## src/rtl/rat_path_player.sv

```systemverilog
// rtl/rat_path_player.sv - buffers maze path direction codes and replays them as (x, y) coordinates
module rat_path_player #(
    parameter int DEPTH = 256,
    parameter int CW    = 4
) (
    input  logic                     clk,
    input  logic                     rst,
    input  logic                     start,
    input  logic [1:0]               dir_in,
    input  logic                     dir_valid,
    input  logic                     path_end,
    output logic                     dir_ready,
    output logic [CW-1:0]            pos_x,
    output logic [CW-1:0]            pos_y,
    output logic                     pos_valid,
    input  logic                     pos_ready,
    output logic [$clog2(DEPTH):0]   move_count,
    output logic                     busy,
    output logic                     path_done,
    output logic                     err
);
    localparam int AW = $clog2(DEPTH);
    localparam logic [AW:0]   PTR_ONE   = 1;
    localparam logic [CW-1:0] COORD_ONE = 1;

    typedef enum logic [2:0] {S_IDLE, S_FILL, S_EMIT, S_DONE, S_ERR} state_t;

    state_t        state_q, state_d;
    logic [1:0]    mem_q [DEPTH];
    logic [AW:0]   wr_q, wr_d, rd_q, rd_d, cnt_q, cnt_d;
    logic [CW-1:0] x_q, x_d, y_q, y_d;
    logic [CW-1:0] nx, ny;
    logic [1:0]    head;
    logic          full, empty, push, oob;

    assign full  = (wr_q[AW] != rd_q[AW]) && (wr_q[AW-1:0] == rd_q[AW-1:0]);
    assign empty = (wr_q == rd_q);
    assign head  = mem_q[rd_q[AW-1:0]];
    assign push  = !start && (state_q == S_FILL) && dir_valid && !full;

    // Candidate next position from the FIFO head; a move that would wrap flags oob instead.
    always_comb begin
        nx  = x_q;
        ny  = y_q;
        oob = 1'b0;
        case (head)
            2'b00:   if (x_q == '1) oob = 1'b1; else nx = x_q + COORD_ONE;
            2'b11:   if (x_q == '0) oob = 1'b1; else nx = x_q - COORD_ONE;
            2'b01:   if (y_q == '1) oob = 1'b1; else ny = y_q + COORD_ONE;
            default: if (y_q == '0) oob = 1'b1; else ny = y_q - COORD_ONE;
        endcase
    end

    always_comb begin
        state_d = state_q;
        wr_d    = wr_q;
        rd_d    = rd_q;
        cnt_d   = cnt_q;
        x_d     = x_q;
        y_d     = y_q;
        if (start) begin
            state_d = S_FILL;
            wr_d    = '0;
            rd_d    = '0;
            cnt_d   = '0;
            x_d     = '0;
            y_d     = '0;
        end else begin
            case (state_q)
                S_FILL: begin
                    if (dir_valid && full) begin
                        state_d = S_ERR;
                    end else begin
                        if (dir_valid) begin
                            wr_d  = wr_q + PTR_ONE;
                            cnt_d = cnt_q + PTR_ONE;
                        end
                        if (path_end) begin
                            state_d = S_EMIT;
                            cnt_d   = '0;
                            x_d     = '0;
                            y_d     = '0;
                        end
                    end
                end
                S_EMIT: begin
                    if (pos_ready) begin
                        if (empty) begin
                            state_d = S_DONE;
                        end else if (oob) begin
                            state_d = S_ERR;
                        end else begin
                            rd_d  = rd_q + PTR_ONE;
                            cnt_d = cnt_q + PTR_ONE;
                            x_d   = nx;
                            y_d   = ny;
                        end
                    end
                end
                default: state_d = state_q;
            endcase
        end
    end

    always_ff @(posedge clk) begin
        if (rst) begin
            state_q <= S_IDLE;
            wr_q    <= '0;
            rd_q    <= '0;
            cnt_q   <= '0;
            x_q     <= '0;
            y_q     <= '0;
        end else begin
            state_q <= state_d;
            wr_q    <= wr_d;
            rd_q    <= rd_d;
            cnt_q   <= cnt_d;
            x_q     <= x_d;
            y_q     <= y_d;
        end
    end

    always_ff @(posedge clk) begin
        if (push) begin
            mem_q[wr_q[AW-1:0]] <= dir_in;
        end
    end

    assign dir_ready  = (state_q == S_FILL) && !full;
    assign pos_valid  = (state_q == S_EMIT);
    assign pos_x      = x_q;
    assign pos_y      = y_q;
    assign move_count = cnt_q;
    assign busy       = (state_q == S_FILL) || (state_q == S_EMIT);
    assign path_done  = (state_q == S_DONE);
    assign err        = (state_q == S_ERR);
endmodule

```

## config.mk

```make
export PLATFORM = ihp-sg13g2
export DESIGN_NAME = rat_path_player
export DESIGN_NICKNAME = d
export VERILOG_FILES = /design/src/rtl/rat_path_player.sv
export SDC_FILE = /design/constraint.sdc
export NUM_CORES = 1
export LEC_CHECK = 0
export BUFFER_PORTS_ARGS = -buffer_cell sg13g2_buf_2
export CAP_MARGIN = 20
export CORE_MARGIN = 17
export CORE_UTILIZATION = 50
export CTS_CLUSTER_SIZE = 6
export DETAILED_ROUTE_END_ITERATION = 10
export PLACE_DENSITY_LB_ADDON = 0.2
export SETUP_SLACK_MARGIN = 0.4
export SLEW_MARGIN = 20
export SYNTH_ARGS = -nofsm -noshare
export SYNTH_HDL_FRONTEND = slang
export SYNTH_SLANG_ARGS = --single-unit
```

## constraint.sdc

```tcl
create_clock -name clk -period 3 [get_ports clk]
set_input_delay 0.3 -clock clk [delete_from_list [all_inputs] [get_ports clk]]
set_output_delay 0.3 -clock clk [all_outputs]
set_load 0.02 [all_outputs]
```

## ihp-sg13g2_excerpts/config.mk

```make
# From ihp-sg13g2/config.mk (excerpt)
# A value set with ?= is a default, which the design's own settings replace.
export DONT_USE_CELLS += \
sg13g2_lgcp_1 \
sg13g2_sighold \
sg13g2_slgcp_1 \
sg13g2_dfrbp_2
export IO_PLACER_V ?= Metal2
export IO_PLACER_H ?= Metal3
export MIN_ROUTING_LAYER    ?= Metal2
export MAX_ROUTING_LAYER    ?= Metal5
```

## ihp-sg13g2_excerpts/tech.lef

```lef
# From ihp-sg13g2/lef/sg13g2_tech.lef (excerpt)
LAYER Metal2
  TYPE ROUTING ;
  DIRECTION VERTICAL ;
  PITCH 0.48 ;
  WIDTH 0.20 ;
END Metal2
LAYER Metal3
  TYPE ROUTING ;
  DIRECTION HORIZONTAL ;
  PITCH 0.42 ;
  WIDTH 0.20 ;
END Metal3
LAYER Metal4
  TYPE ROUTING ;
  DIRECTION VERTICAL ;
  PITCH 0.48 ;
  WIDTH 0.20 ;
END Metal4
LAYER Metal5
  TYPE ROUTING ;
  DIRECTION HORIZONTAL ;
  PITCH 0.42 ;
  WIDTH 0.20 ;
END Metal5
# From ihp-sg13g2/lef/sg13g2_stdcell.lef (excerpt)
SITE CoreSite
  CLASS CORE ;
  SIZE 0.48 BY 3.78 ;
END CoreSite
```

## ihp-sg13g2_excerpts/setRC.tcl

```tcl
# From ihp-sg13g2/setRC.tcl (excerpt)
# Resistance in kohm and capacitance in pF, per um of wire. Final timing uses extracted values instead.
set_layer_rc -layer Metal2 -resistance 2.53519E-03 -capacitance 1.69121E-04
set_layer_rc -layer Metal3 -resistance 1.54329E-03 -capacitance 1.82832E-04
set_layer_rc -layer Metal4 -resistance 6.31424E-04 -capacitance 1.66454E-04
set_layer_rc -layer Metal5 -resistance 6.84051E-04 -capacitance 8.57431E-05
set_wire_rc -signal -resistance 2.07259E-03 -capacitance 1.73072E-04
set_wire_rc -clock -resistance 2.48603E-03 -capacitance 1.44812E-04
```

## ihp-sg13g2_excerpts/cells.lib

```liberty
/* Excerpt of the cell library that the flow read, with its values unchanged. It holds, for a
   selection of cell families, the type with the most total area after synthesis of run 1. It also
   covers part of the worst setup path after layout of run 1. Delay tables are given for some arcs
   of that path, cut to the rows and columns near its slews and loads. Of an arc's conditions, only
   those that set its delay on the path are kept. The other tables are samples, cut to their first
   index points. Everything else is left out. */
/* ihp-sg13g2/lib/sg13g2_stdcell_typ_1p20V_25C.lib */
library (sg13g2_stdcell_typ_1p20V_25C) {
  delay_model : table_lookup;
  capacitive_load_unit (1,pf);
  leakage_power_unit : "1pW";
  time_unit : "1ns";
  voltage_unit : "1V";
  nom_temperature : 25;
  nom_voltage : 1.2;
  operating_conditions (sg13g2_stdcell_typ_1p20V_25C) {
    process : 1;
    temperature : 25;
    voltage : 1.2;
  }
  power_lut_template (POWER_7x7ds1) {
    variable_1 : input_transition_time;
    variable_2 : total_output_net_capacitance;
  }
  lu_table_template (TIMING_DELAY_7x7ds1) {
    variable_1 : input_net_transition;
    variable_2 : total_output_net_capacitance;
  }
  power_lut_template (passive_POWER_7x1ds1) {
    variable_1 : input_transition_time;
  }
  cell (sg13g2_a21o_2) {
    area : 14.5152;
    pin (X) {
      direction : "output";
      function : "((A1*A2)+B1)";
      timing () {
        related_pin : "B1";
        timing_sense : positive_unate;
        timing_type : combinational;
        when : "(A1 * !A2)";
        cell_rise (TIMING_DELAY_7x7ds1) {
          index_1 ("0.0186, 0.0966, 0.174");
          index_2 ("0.001, 0.0468");
          values ( \
            "0.0559497, 0.12724", \
            "0.0929691, 0.166065", \
            "0.116477, 0.192599" \
          );
        }
      }
    }
    pin (A1) {
      direction : "input";
      capacitance : 0.00289873;
    }
    pin (A2) {
      direction : "input";
      capacitance : 0.00289238;
    }
    pin (B1) {
      direction : "input";
      capacitance : 0.00274853;
    }
  }
  cell (sg13g2_buf_1) {
    area : 7.2576;
    pin (X) {
      direction : "output";
      function : "A";
      timing () {
        related_pin : "A";
        timing_sense : positive_unate;
        timing_type : combinational;
        cell_rise (TIMING_DELAY_7x7ds1) {
          index_1 ("0.0186, 0.0966");
          index_2 ("0.001, 0.0234");
          values ( \
            "0.0497009, 0.115315", \
            "0.0829743, 0.149228" \
          );
        }
      }
    }
    pin (A) {
      direction : "input";
      capacitance : 0.00226339;
    }
  }
  cell (sg13g2_dfrbpq_1) {
    area : 48.9888;
    cell_leakage_power : 510.516;
    pin (Q) {
      direction : "output";
      function : "IQ";
    }
    pin (CLK) {
      direction : "input";
      capacitance : 0.00276968;
      internal_power () {
        rise_power (passive_POWER_7x1ds1) {
          index_1 ("0.0186, 0.0966");
          values ( \
            "0.0110468, 0.0106605" \
          );
        }
      }
    }
    pin (D) {
      direction : "input";
      capacitance : 0.00141962;
    }
    pin (RESET_B) {
      direction : "input";
      capacitance : 0.00508666;
    }
    ff (IQ,IQN) {
      clear : "RESET_B'";
      clocked_on : "CLK";
      next_state : "D";
    }
  }
  cell (sg13g2_mux2_1) {
    area : 18.144;
    cell_leakage_power : 246.339;
    pin (X) {
      direction : "output";
      function : "(!S*A0)+(S*A1)";
      internal_power () {
        related_pin : "S";
        rise_power (POWER_7x7ds1) {
          index_1 ("0.0186, 0.0966");
          index_2 ("0.001, 0.0234, 0.039");
          values ( \
            "0.00907677, 0.00945737, 0.00948487", \
            "0.00898543, 0.00934673, 0.00940513" \
          );
        }
      }
    }
    pin (A0) {
      direction : "input";
      capacitance : 0.00278055;
    }
    pin (A1) {
      direction : "input";
      capacitance : 0.00288461;
    }
    pin (S) {
      direction : "input";
      capacitance : 0.00505031;
    }
  }
  cell (sg13g2_mux4_1) {
    area : 38.1024;
    pin (X) {
      direction : "output";
      function : "(A0*(!S0*!S1))+(A1*(S0*!S1))+(A2*(!S0*S1))+(A3*(S0*S1))";
      timing () {
        related_pin : "S0";
        timing_sense : negative_unate;
        timing_type : combinational;
        when : "(A2 * !A3 * S1)";
        cell_fall (TIMING_DELAY_7x7ds1) {
          index_1 ("0.0186, 0.0966");
          index_2 ("0.001, 0.0234");
          values ( \
            "0.194835, 0.275779", \
            "0.234428, 0.315231" \
          );
        }
      }
    }
    pin (A0) {
      direction : "input";
      capacitance : 0.0027824;
    }
    pin (A1) {
      direction : "input";
      capacitance : 0.00275974;
    }
    pin (A2) {
      direction : "input";
      capacitance : 0.00278105;
    }
    pin (A3) {
      direction : "input";
      capacitance : 0.00284281;
    }
    pin (S0) {
      direction : "input";
      capacitance : 0.00824878;
    }
    pin (S1) {
      direction : "input";
      capacitance : 0.00501805;
    }
  }
  cell (sg13g2_nand4_1) {
    area : 10.8864;
    pin (Y) {
      direction : "output";
      function : "!(A*B*C*D)";
      timing () {
        related_pin : "D";
        timing_sense : negative_unate;
        timing_type : combinational;
        cell_fall (TIMING_DELAY_7x7ds1) {
          index_1 ("0.0186, 0.0966");
          index_2 ("0.001, 0.0234, 0.039");
          values ( \
            "0.0829563, 0.26089, 0.383439", \
            "0.108794, 0.289985, 0.412895" \
          );
        }
      }
    }
    pin (A) {
      direction : "input";
      capacitance : 0.00287103;
    }
    pin (B) {
      direction : "input";
      capacitance : 0.00301034;
    }
    pin (C) {
      direction : "input";
      capacitance : 0.00302907;
    }
    pin (D) {
      direction : "input";
      capacitance : 0.00299934;
    }
  }
  cell (sg13g2_nor2_1) {
    area : 7.2576;
    cell_leakage_power : 82.9235;
    pin (Y) {
      direction : "output";
      function : "!(A+B)";
    }
    pin (A) {
      direction : "input";
      capacitance : 0.00304068;
    }
    pin (B) {
      direction : "input";
      capacitance : 0.00291906;
    }
  }
}
```

== The excerpt's cells in the synthesized netlist of run 1 ==
{| class="wikitable"
|+ Cells by type
! cell !! number !! total area (sq um)
|-
| dfrbpq_1 || 558 || 27335.8
|-
| mux2_1 || 587 || 10650.5
|-
| mux4_1 || 102 || 3886.4
|-
| nor2_1 || 224 || 1625.7
|-
| buf_1 || 125 || 907.2
|-
| nand4_1 || 23 || 250.4
|-
| a21o_2 || 1 || 14.5
|-
| other types (36) || 687 || 7474.5
|-
| total || 2307 || 52145.0
|}

== Cell delays on the worst setup path of the routed design of run 1 ==
With extracted wires. A load is pins plus wire; the timer also models wire resistance, so a delay can differ from the table's value at that load.

* Path kind: register to register
* Clock arrival at the launching flip-flop: 0.3374 ns

{| class="wikitable"
|+ Arc by arc
! cell !! pins !! transitions !! wire delay to the input (ns) !! slew at the input (ns) !! load capacitance (pF) !! arc delay (ns)
|-
| dfrbpq_2 || CLK->Q || rise->rise || 0.0000 || 0.0225 || 0.0273 || 0.2104
|-
| buf_16 || A->X || rise->rise || 0.0003 || 0.0667 || 0.1031 || 0.0964
|-
| buf_16 || A->X || rise->rise || 0.0052 || 0.0410 || 0.0911 || 0.0838
|-
| buf_1 || A->X || rise->rise || 0.0021 || 0.0361 || 0.0181 || 0.1073
|-
| mux4_1 || S0->X || rise->fall || 0.0001 || 0.0813 || 0.0043 || 0.2386
|-
| nor2_1 || B->Y || fall->rise || 0.0000 || 0.0416 || 0.0046 || 0.0639
|-
| or3_1 || A->X || rise->rise || 0.0000 || 0.0583 || 0.0063 || 0.1014
|-
| nand4_1 || D->Y || rise->fall || 0.0001 || 0.0373 || 0.0108 || 0.1669
|-
| buf_1 || A->X || fall->fall || 0.0002 || 0.1692 || 0.0204 || 0.1540
|-
| a22oi_1 || A2->Y || fall->rise || 0.0005 || 0.0736 || 0.0046 || 0.1040
|-
| a21o_2 || B1->X || rise->rise || 0.0000 || 0.0987 || 0.0330 || 0.1441
|-
| and2_2 || A->X || rise->rise || 0.0013 || 0.0824 || 0.0206 || 0.1453
|-
| mux4_1 || S0->X || rise->fall || 0.0004 || 0.0590 || 0.0137 || 0.2610
|-
| a21o_2 || A2->X || fall->fall || 0.0002 || 0.0709 || 0.0147 || 0.1702
|-
| buf_4 || A->X || fall->fall || 0.0002 || 0.0467 || 0.0323 || 0.0974
|-
| or4_1 || B->X || fall->fall || 0.0009 || 0.0387 || 0.0067 || 0.2104
|-
| a21oi_2 || A2->Y || fall->rise || 0.0000 || 0.0524 || 0.0023 || 0.0667
|}

* Data arrival time: 2.7711 ns
* Required time: 3.2092 ns
* Slack: 0.4381 ns

==> results.json, run 1 <==
{
  "routed_via_density": 6.15,
  "arrival_ns": 2.77,
  "hold_viol": 0,
  "utilization_pct": 60.1,
  "synth-seq-cells": 558,
  "syn_area_sq_um": 52100,
  "io_buffers": 29,
  "crit_required_ns": 3.21,
  "hp-class": "primary input to flop",
  "ys_seq_area_share_pct": 52.4,
  "vias": 18700,
  "relSlewSlack_pct": 64.0,
  "yosys_warnings": 1,
  "min_to": "state_q[0]",
  "die_w_microns": 357,
  "worstSetupPathType": "flop to flop",
  "cp_max_fo": 8,
  "crit_path_max_incr_delay_ns": 0.26,
  "layout_commonest_cell": "mux2_1",
  "drt-wirelength-per-cell_microns": 34.5,
  "dp.cells": 2906,
  "grt_overflow_total": 0,
  "drtAntennaViolNets": 0,
  "drc": 0,
  "antenna_found_initial": 1,
  "ys.flop_type": "dfrbpq_1",
  "worstSetupEndpointType": "flop",
  "grt_pass1_vias": 20100,
  "irDropWorstVdd_mv": 4.23,
  "fanout_violations": 1,
  "final_cell_mix": "587 x mux2_1, 558 x tiehi, 553 x dfrbpq_1",
  "worstReg2RegEnd": "move_count[6]",
  "critPathLaunchType": "flop",
  "maxSlewViolCount": 0,
  "stdcell_count": 3047,
  "syn_inst": 2307,
  "grt_max_degree": 17,
  "drive_gt1_share_pct": 9.52,
  "area.growth.synth_to_final_pct": 18.1,
  "path_cells": "buf_16 > buf_16 > buf_1 > mux4_1 > nor2_1 > or3_1 > nand4_1 > buf_1 > a22oi_1 > a21o_2 > and2_2 > mux4_1 > a21o_2 > buf_4 > or4_1 > a21oi_2",
  "firstDrtPassIters": 5,
  "hpwl_microns": 78000,
  "die_h_microns": 357,
  "path_clk_slew_ns": 0.02,
  "clock-sinks": 558,
  "initial_core_util_pct": 50.9,
  "violations": "fanout limit",
  "cts_tree": "built",
  "clock_latency_ns": 0.34,
  "diodes": 0,
  "holdPathStages": 2,
  "clockRootBuffer": "buf_16",
  "die_area_sq_um": 127000,
  "outcome": "finished, violations left",
  "finalSetupViolCount": 0,
  "fin_nets": 3054,
  "ys_types": 43,
  "min-delay-start": "rst",
  "whs_ns": 0.0945,
  "power_density_nw_per_um2": 300,
  "numCtsBuffers": 110,
  "rows": 84,
  "power.total_uw": 18500,
  "grt_usage_pct": 10.7,
  "wirelength_microns": 105000,
  "ff2ff_path_depth": 16,
  "syn_area_per_cell_sq_um": 22.6,
  "crit_slowest_cell": "mux4_1",
  "place_congestion": 0.484,
  "ios": 30,
  "grt_pass1_wl_microns": 155000,
  "max_freq_mhz": 390,
  "p_leak_uw": 2.97,
  "grt_setup_unrepaired": "true",
  "cts_buffer_depth": 3,
  "drv_cap": 0,
  "cts_htree_levels": 4,
  "tapCellCount": 0,
  "r2r_slack_ns": 0.44,
  "drt_iter0_drc": 960,
  "coreArea_sq_um": 102000,
  "period_minus_slack_ns": 2.56,
  "tightest_slew_ns": 0.902,
  "fin_skew_ns": 0.00840,
  "hold_buffers": 0,
  "period_share_pct": 85.4
}
==> timing repair <==
action,CTS,global route
gates resized for setup,48,48
setup buffers,12,16
gates cloned,0,0
setup endpoints to repair,36,87
pin swaps,13,28
==> registers in the layout, indices dropped and copies added (netlist names), named ones only <==
name        cells
mem_q         512
move_count      9
pos_x           4
pos_y           4
rd_q            9
state_q         3
wr_q            9
==> power by group <==
group	switching [uW]	internal, uW
Clock	2480	5450
Combinational	279	134
Sequential	6.30	10100
Total	2760	15700
==> cell type report <==
class	count	area [sq um]
clock buffers	113	5130
fillers	4973	40800
inverters	20	123
multi-input cells	1489	21800
flip-flops and latches	558	27300
tie cells	558	4050
repair buffers	309	3160
==> worst max-delay path, delay by kind of cell (launching register included) <==
family | cells | cell delay [ns]
and+or+nand+nor | 5 | 0.69
buffers and inverters | 5 | 0.54
muxes | 2 | 0.50
AOI/OAI and AO/OA | 4 | 0.48
DFF | 1 | 0.21
==> synth_stat cells (all sizes together) (12+ instances only) <==
| cell type | count | area [sq um] |
|---|---|---|
| nor3 | 28 | 261 |
| a21oi | 33 | 343 |
| nand2b | 37 | 347 |
| and2 | 43 | 392 |
| mux4 | 102 | 3890 |
| mux2 | 587 | 10700 |
| a22oi | 23 | 250 |
| nor2b | 26 | 250 |
| nor4 | 13 | 196 |
| buf | 239 | 3010 |
| xor2 | 12 | 174 |
| dfrbpq | 558 | 27300 |
| nand4 | 23 | 250 |
| nand3 | 41 | 372 |
| inv | 20 | 120 |
| o21ai | 32 | 290 |
| nand2 | 193 | 1410 |
| xnor2 | 17 | 247 |
| nor2 | 227 | 1660 |
==> cell families (layout without fill, tap and decap cells) <==
group / after synthesis / after routing / share of synthesized area [%]
AND/OR/NAND/NOR: 668 / 668 / 10.8
XOR/XNOR: 29 / 29 / 0.807
buffers and inverters: 259 / 442 / 6.00
flip-flops: 558 / 558 / 52.4
other: 1 / 558 / 0.0139
multiplexers: 689 / 689 / 27.9
AO/OA/AOI/OAI: 103 / 103 / 2.09
==> worst max path at each step <==
stage	start	end
after floorplan	flop	move_count[5]
after global placement	flop	move_count[6]
after detailed placement	flop	rd_q[8]
after CTS	flop	move_count[8]
after global routing	flop	move_count[6]
final	flop	move_count[6]
==> through the flow <==
stage	area, sq um	setup WS, ns	setup TNS (ns)
floorplan	56200	0.762	0
global placement	55600	0.185	0
detailed placement	55600	-0.194	-4.29
CTS	61100	0.402	0
global route	61600	0.308	0
finish	61600	0.438	0
==> per-layer routing <==
metal | up-vias | track usage [%] | wire length (microns)
Metal1 | 9584 | - | -
Metal2 | 8842 | 24.2 | 52100
Metal3 | 310 | 18.8 | 50400
Metal4 | 12 | 0.278 | 2480
Metal5 | - | 0 | 50
No activity file was read; power rests on OpenSTA's default activity.
==> run 2: changes to the inputs <==
- PLACE_DENSITY: default -> 0.68
- PLACE_DENSITY_LB_ADDON: 0.2 -> default
==> run 2 against run 1 <==
The flow still finishes with violations (fanout limit); critical path depth fell by 1; via count fell by 0.48%; sequential power barely moved; final cell count fell by 0.43%; die area did not move; register-to-register slack barely moved; utilization fell by 0.25 points; maximum frequency rose by 0.46%; worst setup slack improved by 0.012 ns; design area fell by 0.42%.
==> results.json, run 2 (same netlist as run 1, synthesis figures left out) <==
{
  "drt_iter0_drc": 1004,
  "busiest_layer": "Metal2",
  "relSlewSlack_pct": 61.3,
  "drtAntennaViolNets": 0,
  "cts_tree": "built",
  "hpwl_microns": 76300,
  "maxSlewViolCount": 0,
  "clockRootBuffer": "buf_16",
  "hold_viol": 0,
  "outcome": "finished, violations left",
  "regArea_sq_um": 27300,
  "setup-tns-final_ns": 0,
  "vias": 18700,
  "area.growth.synth_to_final_pct": 17.6,
  "grt_overflow_total": 0,
  "worstSetupPathType": "flop to flop",
  "fin_nets": 3041,
  "multi_input_area_sq_um": 21800,
  "numCtsBuffers": 110,
  "max_freq_mhz": 392,
  "final_cell_area_sq_um": 61300,
  "die_h_microns": 357,
  "largest_reg_flops": 512,
  "hold_buffers": 0,
  "path_clk_slew_ns": 0.02,
  "place_congestion": 0.480,
  "final_cell_mix": "587 x mux2_1, 558 x tiehi, 554 x dfrbpq_1",
  "cts_htree_levels": 4,
  "routed_via_density": 6.15,
  "die_area_sq_um": 127000,
  "grt_pass1_wl_microns": 153000,
  "wirelength_microns": 103000,
  "tightest_slew_ns": 0.971,
  "die_w_microns": 357,
  "clock_latency_ns": 0.34,
  "worstSetupEndpointType": "flop",
  "cp_max_fo": 8,
  "p_leak_uw": 2.98,
  "gr-usage-metal2_pct": 24.2,
  "drv_cap": 0,
  "layout_commonest_cell": "mux2_1",
  "initial_core_util_pct": 50.9,
  "crit_path_max_incr_delay_ns": 0.26,
  "grt_usage_pct": 10.5,
  "use_metal4_pct": 0.393,
  "worst_path_most_repeated_cell": "buf_16",
  "period_share_pct": 85.0,
  "arrival_ns": 2.76,
  "drive_gt1_share_pct": 9.16,
  "diodes": 0,
  "clock-sinks": 558,
  "hp-class": "primary input to flop",
  "grtUsagemetal3_pct": 17.9,
  "grt_pass1_vias": 20100,
  "ios": 30,
  "placed_area_sq_um": 55600,
  "critPathLaunchType": "flop",
  "tapCellCount": 0,
  "n_fill_cell": 4943,
  "power_density_nw_per_um2": 301,
  "grt_max_degree": 17,
  "drc": 0,
  "rows": 84,
  "antenna_found_initial": 0,
  "irDropWorstVdd_mv": 7.67,
  "crit_required_ns": 3.21,
  "finalSetupViolCount": 0,
  "drt-wirelength-per-cell_microns": 33.9,
  "fin_skew_ns": 0.00836,
  "path_cells": "buf_16 > buf_16 > buf_16 > mux4_1 > mux2_1 > nand2_2 > a21oi_2 > o21ai_1 > a21o_1 > and2_2 > mux4_1 > a21o_2 > buf_4 > or4_1 > a21oi_2",
  "io_buffers": 29,
  "fanout_violations": 1,
  "crit_slowest_cell": "mux4_1",
  "whs_ns": 0.0884,
  "coreArea_sq_um": 102000,
  "cts_buffer_depth": 3,
  "period_minus_slack_ns": 2.55,
  "violations": "fanout limit",
  "firstDrtPassIters": 5,
  "grt_setup_unrepaired": "true"
}
-- run 2: final cells by class --
type | count | share of cell area [%]
sequential | 558 | 44.6
multi-input combinational | 1489 | 35.5
clock buffer | 113 | 8.36
tie | 558 | 6.60
timing repair buffer | 296 | 4.77
inverter | 20 | 0.201
-- run 2: what timing repair did --
item	CTS	global route
pin swaps	6	28
setup buffers	3	14
endpoints found under the setup margin	36	164
gates resized for setup	16	66
-- run 2: metrics by stage --
| stage | setup slack (ns) | cells | total power [uW] | utilization [%] |
|---|---|---|---|---|
| 2_1_floorplan | 0.762 | 2864 | 10500 | - |
| 3_3_place_gp | 0.119 | 2904 | 10600 | 54.3 |
| 3_5_place_dp | 0.151 | 2904 | 10600 | 54.3 |
| 4_1_cts | 0.400 | 3020 | 18400 | 59.4 |
| 5_1_grt | 0.314 | 3034 | 18800 | 59.9 |
| 6_report | 0.450 | 3034 | 18400 | 59.9 |
-- run 2: path summary, 6_finish.rpt --
path,slack [ns],depth (start not counted),to,from
max,0.45,15,move_count[6],flop
min,0.09,2,state_q[0],rst
min reg2reg,0.31,1,mem_q[121][0],mem_q[121][0]
max reg2reg,0.45,15,move_count[6],flop
-- run 2: critical path: cells and delay by family, from the launching register on --
family / cells / cell delay, ns
AND/OR/NAND/NOR: 3 / 0.44
flip-flops: 1 / 0.22
multiplexers: 3 / 0.65
buffers and inverters: 4 / 0.36
AO/OA/AOI/OAI: 5 / 0.74
-- run 2: layer usage --
layer   wire length [microns]  vias up
Metal1                      -     9574
Metal2                  51800     8712
Metal3                  47900      364
Metal4                   2920        8
Metal5                    137        -
-- run 2: power breakdown --
part           internal, uW  switching [uW]  total, uW
Clock                  5450            2470       7930
Sequential            10100            5.82      10100
Combinational           128             280        409
==> run 3: changes to the inputs <==
- CORE_ASPECT_RATIO: default -> 0.5
- clock period: 3 -> 2.9 ns (I/O delays scaled with it)
==> run 3 against run 2 <==
The run still ends with fanout limit unresolved; wire length fell by 0.36%; non-clock buffer count rose by 25; flip-flop and latch count did not move; sequential power rose by 4%; via count fell by 1.4%; critical path depth rose by 3; critical path type unchanged; largest cell class unchanged; highest routed layer is now Metal4.
==> results.json, run 3 (same netlist as run 1, synthesis figures left out) <==
{
  "combPwrFrac_pct": 2.2,
  "coreArea_sq_um": 102000,
  "diodes": 0,
  "irDropWorstVdd_mv": 6.80,
  "io_buffers": 29,
  "firstDrtPassIters": 4,
  "drtAntennaViolNets": 0,
  "power_density_nw_per_um2": 310,
  "wl_metal3_microns": 50800,
  "outcome": "finished, violations left",
  "max_freq_mhz": 393,
  "largest_reg_flops": 512,
  "rows": 59,
  "ios": 30,
  "tapCellCount": 0,
  "grt_setup_unrepaired": "true",
  "worstSetupEndpointType": "flop",
  "utilization_pct": 60.6,
  "switching_share_pct": 15.0,
  "p_leak_uw": 2.92,
  "cp_max_fo": 6,
  "final_cell_mix": "586 x mux2_1, 558 x tiehi, 554 x dfrbpq_1",
  "p_int_uw": 16200,
  "dp.cells": 2928,
  "numCtsBuffers": 110,
  "min-delay-start": "rst",
  "dpl_worst_slack_ns": 0.0565,
  "crit_required_ns": 3.11,
  "critPathLaunchType": "flop",
  "hold_viol": 0,
  "fin_nets": 3066,
  "grt_overflow_total": 0,
  "hp-class": "primary input to flop",
  "power.total_uw": 19100,
  "hpwl_microns": 75900,
  "clockRootBuffer": "buf_16",
  "die_area_sq_um": 129000,
  "grt_max_degree": 17,
  "drc": 0,
  "maxSlewViolCount": 0,
  "vias": 18400,
  "grt_pass1_vias": 20000,
  "setup-tns-final_ns": 0,
  "layout_commonest_cell": "mux2_1",
  "path_clk_slew_ns": 0.02,
  "grt_usage_pct": 10.2,
  "routed_via_density": 6.02,
  "place_congestion": 0.458,
  "period_minus_slack_ns": 2.55,
  "wl_metal4_microns": 2360,
  "switchingPower_uw": 2860,
  "initial_core_util_pct": 51.3,
  "drt_iter0_drc": 897,
  "route.top_layer_used": "Metal4",
  "clock-sinks": 558,
  "drv_cap": 0,
  "wirelength_microns": 102000,
  "area.growth.synth_to_final_pct": 18.2,
  "stdcell_count": 3059,
  "die_h_microns": 262,
  "fanout_violations": 1,
  "clkPwrFrac_pct": 43.0,
  "cts_buffer_depth": 3,
  "cts_htree_levels": 4,
  "arrival_ns": 2.75,
  "fin_skew_ns": 0.0103,
  "pwr-share-seq_pct": 54.8,
  "wl_metal2_microns": 49200,
  "die_w_microns": 491,
  "clock_latency_ns": 0.33,
  "tightest_slew_ns": 0.802,
  "grt_pass1_wl_microns": 152000,
  "period_share_pct": 87.8,
  "drive_gt1_share_pct": 9.91,
  "setup_ws_ns": 0.353,
  "relSlewSlack_pct": 68.0,
  "worstSetupPathType": "flop to flop",
  "antenna_found_initial": 0,
  "drt-wirelength-per-cell_microns": 33.5,
  "violations": "fanout limit",
  "cts_tree": "built",
  "finalSetupViolCount": 0
}
[run 3: area by class of cell]
cell class / instances / area (sq um)
clock buffers: 113 / 5130
repair buffers: 321 / 3210
flip-flops and latches: 558 / 27300
inverters: 20 / 123
fillers: 4848 / 40000
tie cells: 558 / 4050
multi-input cells: 1489 / 21800
[run 3: timing repair]
item                       4_1_cts  5_1_grt
setup endpoints to repair       36       88
resized for setup               70       45
hold buffers                     0        0
pin swaps                       19       31
setup buffers                   14        4
[run 3: worst paths after layout]
kind	to	slack, ns	cells after the start
max	pos_y[3]	0.35	18
min	state_q[0]	0.09	2
max reg2reg	pos_y[3]	0.35	18
min reg2reg	mem_q[16][0]	0.31	1
[run 3: layer usage]
layer	global-route usage, %	vias up
Metal1	-	9608
Metal2	22.7	8491
Metal3	18.5	302
Metal4	0.219	0
Metal5	0	-
[run 3: critical path: stages, from the launching register on]
cell and delay [ns]:
dfrbpq_2 0.26, buf_2 0.11, buf_2 0.09, buf_4 0.11
buf_2 0.12, mux4_1 0.14, nor2b_1 0.08, a21oi_2 0.10
a22oi_1 0.13, a221oi_1 0.17, buf_2 0.16, and2_2 0.14
buf_2 0.11, mux4_1 0.28, buf_4 0.10, buf_1 0.09
nand2_1 0.04, nand4_1 0.11, nand3_1 0.06
[run 3: power by group through the flow]
stage	logic (uW)	registers [uW]	clock network [uW]
final	418	10500	8220
after detailed placement	377	10500	0
after floorplan	303	10500	0
after global routing	465	10500	8570
after global placement	375	10500	0
after CTS	391	10500	8250
[run 3: stage by stage]
step / area, sq um / hold WS [ns]
CTS: 61400 / 0.0281
global placement: 55700 / 0.307
global route: 61700 / 0.0282
floorplan: 56200 / 0.297
detailed placement: 55700 / 0.307
finish: 61700 / 0.0891
